### config.mk
export PLATFORM = ihp-sg13g2
export DESIGN_NAME = unary_scale_bounds_flat
export DESIGN_NICKNAME = d
export VERILOG_FILES = /design/src/rtl/unary_scale_bounds_pkg.sv /design/src/rtl/unary_scale_bounds_if.sv /design/src/rtl/unary_scale_bounds_bound_calc.sv /design/src/rtl/unary_scale_bounds.sv /design/src/flat_wrapper.sv
export SDC_FILE = /design/constraint.sdc
export NUM_CORES = 1
export LEC_CHECK = 0
export ABC_AREA = 1
export BUFFER_PORTS_ARGS = -buffer_cell sg13g2_buf_2
export CAP_MARGIN = 20
export CORE_ASPECT_RATIO = 0.5
export CORE_MARGIN = 25
export CORE_UTILIZATION = 39
export CTS_CLUSTER_DIAMETER = 120
export DETAILED_ROUTE_END_ITERATION = 6
export PLACE_DENSITY = 0.66
export SETUP_SLACK_MARGIN = 0.15
export SYNTH_ARGS = -nofsm -noshare
export SYNTH_HDL_FRONTEND = slang
export SYNTH_SLANG_ARGS = --single-unit
### constraint.sdc
create_clock -name clk -period 3.5 [get_ports clk]
set_input_delay 0.175 -clock clk [delete_from_list [all_inputs] [get_ports clk]]
set_output_delay 0.175 -clock clk [all_outputs]
set_load 0.05 [all_outputs]
### src/rtl/unary_scale_bounds_pkg.sv
// unary_pkg: shared state type, counter sizing and saturating multiply for unary scale blocks
package unary_pkg;
    typedef enum logic [1:0] {IDLE, ACCUM, DRAIN} state_t;
    function automatic int count_width(input int n);
        return $clog2(n + 1);
    endfunction
    function automatic logic [31:0] sat_mul(input logic [31:0] count, input logic [31:0] k, input logic [31:0] n);
        return (count * k > n) ? n : count * k;
    endfunction
endpackage

### src/rtl/unary_scale_bounds_if.sv
// unary_scale_bounds_if: input and output unary stream handshakes of the scaler
interface unary_scale_bounds_if #(
    parameter int K_WIDTH = 4
);
    logic a;
    logic a_valid;
    logic a_ready;
    logic [K_WIDTH-1:0] k;
    logic y;
    logic y_valid;
    logic y_ready;
    logic y_last;
    modport master (output a, a_valid, k, y_ready, input a_ready, y, y_valid, y_last);
    modport slave (input a, a_valid, k, y_ready, output a_ready, y, y_valid, y_last);
endinterface

### src/rtl/unary_scale_bounds_bound_calc.sv
// unary_bound_calc: running lower/upper bounds of min(k*popcount, N) for a partially seen frame
module unary_bound_calc import unary_pkg::*; #(
    parameter int STREAM_LEN = 32,
    parameter int K_WIDTH = 4,
    parameter int COUNT_WIDTH = count_width(STREAM_LEN)
) (
    input  logic [COUNT_WIDTH-1:0] o,
    input  logic [COUNT_WIDTH-1:0] i,
    input  logic [K_WIDTH-1:0]     k_q,
    output logic [COUNT_WIDTH-1:0] lower,
    output logic [COUNT_WIDTH-1:0] upper
);
    // upper assumes every unseen bit is a one
    assign lower = COUNT_WIDTH'(sat_mul(32'(o), 32'(k_q), 32'(STREAM_LEN)));
    assign upper = COUNT_WIDTH'(sat_mul(32'(o) + 32'(STREAM_LEN) - 32'(i), 32'(k_q), 32'(STREAM_LEN)));
endmodule

### src/rtl/unary_scale_bounds.sv
// unary_scale_bounds: streaming unary x k multiplier emitting output bits as soon as bounds fix them
module unary_scale_bounds import unary_pkg::*; #(
    parameter int STREAM_LEN = 32,
    parameter int K_WIDTH = 4,
    parameter int COUNT_WIDTH = count_width(STREAM_LEN)
) (
    input  logic                clk,
    input  logic                reset,
    unary_scale_bounds_if.slave bus,
    output logic                busy
);
    localparam logic [COUNT_WIDTH-1:0] N = COUNT_WIDTH'(STREAM_LEN);
    localparam logic [COUNT_WIDTH-1:0] ONE = COUNT_WIDTH'(1);
    state_t state;
    logic [COUNT_WIDTH-1:0] a_ones, a_count, y_ones, y_zeros, lower, upper, total;
    logic [K_WIDTH-1:0] k_q;
    logic accept, slot, can_emit, emit_one, emit_zero, last_hs, out_done, finish;

    unary_bound_calc #(.STREAM_LEN(STREAM_LEN), .K_WIDTH(K_WIDTH), .COUNT_WIDTH(COUNT_WIDTH)) u_bounds (
        .o(a_ones),
        .i(a_count),
        .k_q(k_q),
        .lower(lower),
        .upper(upper)
    );

    assign bus.a_ready = state == IDLE || (state == ACCUM && a_count < N);
    assign accept = bus.a_valid && bus.a_ready;
    assign total = y_ones + y_zeros;
    assign slot = !bus.y_valid || bus.y_ready;
    assign can_emit = slot && state != IDLE && total < N;
    assign emit_one = can_emit && y_ones < lower;
    assign emit_zero = can_emit && !emit_one && y_zeros < N - upper;
    assign last_hs = bus.y_valid && bus.y_ready && bus.y_last;
    assign out_done = last_hs || (total == N && !bus.y_valid);
    // output may complete while input is still arriving, so either side can close the frame
    assign finish = (state == DRAIN) ? last_hs : (state == ACCUM && accept && a_count == N - ONE && out_done);
    assign busy = state != IDLE;

    always_ff @(posedge clk or negedge reset) begin
        if (!reset) begin
            state <= IDLE;
            a_ones <= '0;
            a_count <= '0;
            y_ones <= '0;
            y_zeros <= '0;
            k_q <= '0;
            bus.y <= 1'b0;
            bus.y_valid <= 1'b0;
            bus.y_last <= 1'b0;
        end else begin
            if (slot) begin
                bus.y <= emit_one;
                bus.y_valid <= emit_one || emit_zero;
                bus.y_last <= (emit_one || emit_zero) && total == N - ONE;
                y_ones <= y_ones + COUNT_WIDTH'(emit_one);
                y_zeros <= y_zeros + COUNT_WIDTH'(emit_zero);
            end
            if (state == IDLE && accept) begin
                state <= ACCUM;
                k_q <= bus.k;
                a_count <= ONE;
                a_ones <= COUNT_WIDTH'(bus.a);
            end else if (accept) begin
                a_count <= a_count + ONE;
                a_ones <= a_ones + COUNT_WIDTH'(bus.a);
                if (a_count == N - ONE) state <= DRAIN;
            end
            if (finish) begin
                state <= IDLE;
                a_ones <= '0;
                a_count <= '0;
                y_ones <= '0;
                y_zeros <= '0;
            end
        end
    end
endmodule

### src/flat_wrapper.sv
// flat-port wrapper written by rule: the top's interface ports become plain ports
module unary_scale_bounds_flat import unary_pkg::*;
#(
    parameter int STREAM_LEN = 32,
    parameter int K_WIDTH = 4,
    parameter int COUNT_WIDTH = count_width(STREAM_LEN)
)
  (clk, reset, busy, bus_a, bus_a_valid, bus_k, bus_y_ready, bus_a_ready, bus_y, bus_y_valid, bus_y_last);
  unary_scale_bounds_if #(.K_WIDTH(K_WIDTH)) bus_i ();
  input  logic clk;
  input  logic reset;
  output logic busy;
  input wire logic [$bits(bus_i.a)-1:0] bus_a;
  input wire logic [$bits(bus_i.a_valid)-1:0] bus_a_valid;
  input wire logic [$bits(bus_i.k)-1:0] bus_k;
  input wire logic [$bits(bus_i.y_ready)-1:0] bus_y_ready;
  output wire logic [$bits(bus_i.a_ready)-1:0] bus_a_ready;
  output wire logic [$bits(bus_i.y)-1:0] bus_y;
  output wire logic [$bits(bus_i.y_valid)-1:0] bus_y_valid;
  output wire logic [$bits(bus_i.y_last)-1:0] bus_y_last;
  assign bus_i.a = bus_a;
  assign bus_i.a_valid = bus_a_valid;
  assign bus_i.k = bus_k;
  assign bus_i.y_ready = bus_y_ready;
  assign bus_a_ready = bus_i.a_ready;
  assign bus_y = bus_i.y;
  assign bus_y_valid = bus_i.y_valid;
  assign bus_y_last = bus_i.y_last;
  unary_scale_bounds #(.STREAM_LEN(STREAM_LEN), .K_WIDTH(K_WIDTH), .COUNT_WIDTH(COUNT_WIDTH)) u_core (.clk(clk), .reset(reset), .bus(bus_i), .busy(busy));
endmodule
==> impl_metrics.py <==
metrics = {
    "worst_setup_path": {
        "critical-path-max-stage-delay_ns": 0.23,
        "critPathRequiredTime_ns": 3.54,
        "r2r_end": "u_core.y_zeros[5]$_DFFE_PN0P_",
        "critPathSlowestCell": "dfrbpq_1",
        "worstPathCellList": "buf_1 > nand2_1 > xnor2_1 > xor2_1 > xnor2_1 > xor2_1 > nand2_1 > a21oi_1 > nand3b_1 > nand2_1 > nand3_1 > nand2_2 > nand2_2 > nor2_2 > nand3_1 > nor3_2 > nand3_1 > a21oi_1",
        "crit_path_max_fanout": 6,
        "criticalPathCategory": "flip-flop to flip-flop",
        "rrSetupSlack_ns": 0.91,
        "setup.worst_path.start_class": "flip-flop",
        "arrival_ns": 2.62,
        "cp-end-kind": "flip-flop",
        "reg2reg_from": "u_core.a_ones[2]$_DFFE_PN0P_",
        "r2r.worst_path.cells": 18,
        "worstSetupStartpoint": "u_core.a_ones[2]$_DFFE_PN0P_",
    },
    "synthesis": {
        "postSynthAreaPerCell_sq_um": 11.0,
        "syn_nets": 596,
        "netlist_area_sq_mm": 0.00643,
        "synth_seq_cells": 33,
        "synth_cells": 587,
        "ys.flop_type": "dfrbpq_1",
        "yosysWarnings": 1,
        "yosysTopAreaCell": "dfrbpq_1",
        "synth_cell_types": 30,
        "synth_area_leaders": "dfrbpq_1, nand2_1, nand3_1, nor2_1, inv_1",
        "synth.most_common_cell": "nand2_1",
        "yosysSeqAreaShare_pct": 25.1,
        "yosys-top-cells-count": "nand2_1, inv_1, nand3_1",
        "synth_top_area_share_pct": 25.1,
    },
    "cts": {
        "cts_tree": "done",
        "cts_buffers": 9,
        "root_buffer": "buf_8",
        "ctsHoldBuffers": 0,
        "clkTransAtPathRegs_ns": 0.03,
        "cts.path.max_buffers": 2,
        "cts_setup_buffers": 0,
        "htreeDepth": 3,
        "cts.repair.resized": 0,
        "clk_latency_ns": 0.17,
        "clock_sinks": 33,
    },
    "finish": {
        "multi_input_area_sq_mm": 0.00410,
        "num-nets-final": 616,
        "ff_latch_area_sq_mm": 0.00162,
        "synthToLayoutAreaGrowth_pct": 3.05,
        "drive_gt1_share_pct": 10.5,
        "fill_cells": 1052,
        "final_area_sq_mm": 0.00663,
        "antennaDiodeCount": 0,
        "final_cell_count_no_fill": 612,
    },
    "min_path": {
        "hold_start": "bus_k[3]",
        "hold_path.class": "primary input to flip-flop",
        "whs_endpoint": "u_core.k_q[3]$_DFFE_PN0P_",
        "min_path_cells": 3,
    },
    "placed_design": {
        "portBuffers": 13,
        "place_area_sq_mm": 0.00638,
        "place_hpwl_um": 10500,
        "dpl.cell_count": 596,
        "gp_congestion": 0.466,
    },
    "global_route": {
        "grt_overflow": 0,
        "grt.total_usage_pct": 5.26,
        "grt_max_degree": 9,
        "grt_pass1_vias": 3607,
        "grt_pass1_wl_um": 20500,
        "antenna_found_initial": 0,
    },
    "drt": {
        "drt_pass1_iterations": 4,
        "wl_um": 12700,
        "routedWlPerCell_um": 20.8,
        "avgViaCountPerCell": 5.86,
        "ant_nets": 0,
        "drt_iter0_markers": 170,
        "drcViolationCount": 0,
        "num_vias": 3588,
    },
    "floorplanning": {
        "rows": 23,
        "dieWidth_um": 232,
        "die_area_sq_mm": 0.0326,
        "die_y_um": 141,
        "initial_core_util_pct": 40.9,
        "ios": 14,
        "fp.coreArea_sq_mm": 0.0157,
        "tapCellCount": 0,
    },
    "sta": {
        "worstMarginPinSlew_ns": 0.236,
        "hold_slack_ns": 0.192,
        "fin_crit_sh_pct": 74.0,
        "maxSlewHeadroom_pct": 90.6,
        "finalHoldViolCount": 0,
        "finalSetupViolations": 0,
        "clock_skew_ns": 0.00339,
        "period_needed_ns": 2.59,
        "rsz0062_at_grt": "false",
        "tns_ns": 0,
        "slew_violations": 0,
        "max_freq_ghz": 0.386,
        "drv_fanout": 0,
    },
    "run": {
        "maxCapViolCount": 0,
    },
    "power": {
        "power_leakage_nw": 584,
        "ir_drop_uv": 1680,
        "p_per_area_mw_per_mm2": 122,
    },
    "outcome": {
        "status": "finished, final reports clean",
    },
}
critical path: cells and delay by family (launching register included):
kind,cells,cell delay (ns)
simple gates,11,1.22
compound gates,2,0.22
flops,1,0.23
buf+inv,1,0.18
xor+xnor,4,0.59
where the power goes:
part | total (mW) | switching [mW] | internal, mW
clock network | 0.317 | 0.122 | 0.195
registers | 0.485 | 0.00000000000000000966 | 0.485
logic | 0.00910 | 0.00612 | 0.00292
area by class of cell:
type / instances / area share [%]
sequential: 33 / 24.4
timing repair buffer: 26 / 3.20
clock inverter: 7 / 0.575
multi-input combinational: 456 / 61.9
clock buffer: 9 / 3.20
inverter: 81 / 6.71
routing by layer:
layer	vias up	routed length, um	global-route usage [%]
Metal3	52	6250	9.55
Metal5	-	0	0
Metal2	1610	6220	11.7
Metal4	0	261	0
Metal1	1926	-	-
per-stage QoR:
step                power [mW]  worst slack [ns]  utilization [%]
floorplan                0.490              1.38                -
global placement         0.498              1.04             40.5
detailed placement       0.499             0.974             40.5
CTS                      0.813             0.913             42.1
global route             0.834             0.609             42.1
finish                   0.811             0.911             42.1
worst max-delay path by stage:
stage / to / slack, ns / cells past startpoint
after floorplan: u_core.y_zeros[5]$_DFFE_PN0P_ / 1.38 / 17
after global placement: u_core.y_zeros[4]$_DFFE_PN0P_ / 1.04 / 18
after detailed placement: u_core.y_zeros[5]$_DFFE_PN0P_ / 0.97 / 18
after CTS: u_core.y_zeros[5]$_DFFE_PN0P_ / 0.91 / 18
after global routing: u_core.y_zeros[5]$_DFFE_PN0P_ / 0.61 / 18
final: u_core.y_zeros[5]$_DFFE_PN0P_ / 0.91 / 18
cell usage in the layout, fill, tap and decap left out:
| master | count |
|---|---|
| nor2b_1 | 6 |
| xnor2_1 | 22 |
| a22oi_1 | 1 |
| nand2_1 | 133 |
| nand2b_1 | 5 |
| or2_2 | 1 |
| a21oi_2 | 3 |
| nor4_1 | 1 |
| a21o_1 | 2 |
| and3_1 | 2 |
| nor3_1 | 15 |
| a221oi_1 | 1 |
| nand3b_1 | 5 |
| nor3_2 | 1 |
| xor2_1 | 13 |
| o21ai_1 | 19 |
| nand3_1 | 75 |
| buf_1 | 13 |
| dfrbpq_1 | 33 |
| and2_1 | 7 |
| nor2_1 | 69 |
| nand4_1 | 6 |
| nor2_2 | 9 |
| buf_2 | 13 |
| nand2_2 | 26 |
| buf_8 | 9 |
| inv_1 | 86 |
| inv_2 | 2 |
| a21oi_1 | 34 |
logic make-up (layout without fill, tap and decap cells):
logic type,after synthesis,after routing,share of synthesized area (%)
xor gates and xnor gates,35,35,7.90
and+or+nand+nor,361,361,47.0
AOI/OAI and AO/OA,60,60,8.94
DFF,33,33,25.1
buffers and inverters,98,123,11.1
flip-flops by register name, indices dropped and copies added (netlist names):
signal	flops
u_core.state	2
u_core.bus.y	1
u_core.a_count	6
u_core.k_q	4
u_core.bus.y_valid	1
u_core.bus.y_last	1
u_core.y_ones	6
u_core.y_zeros	6
u_core.a_ones	6
No activity file was read; power rests on OpenSTA's default activity.
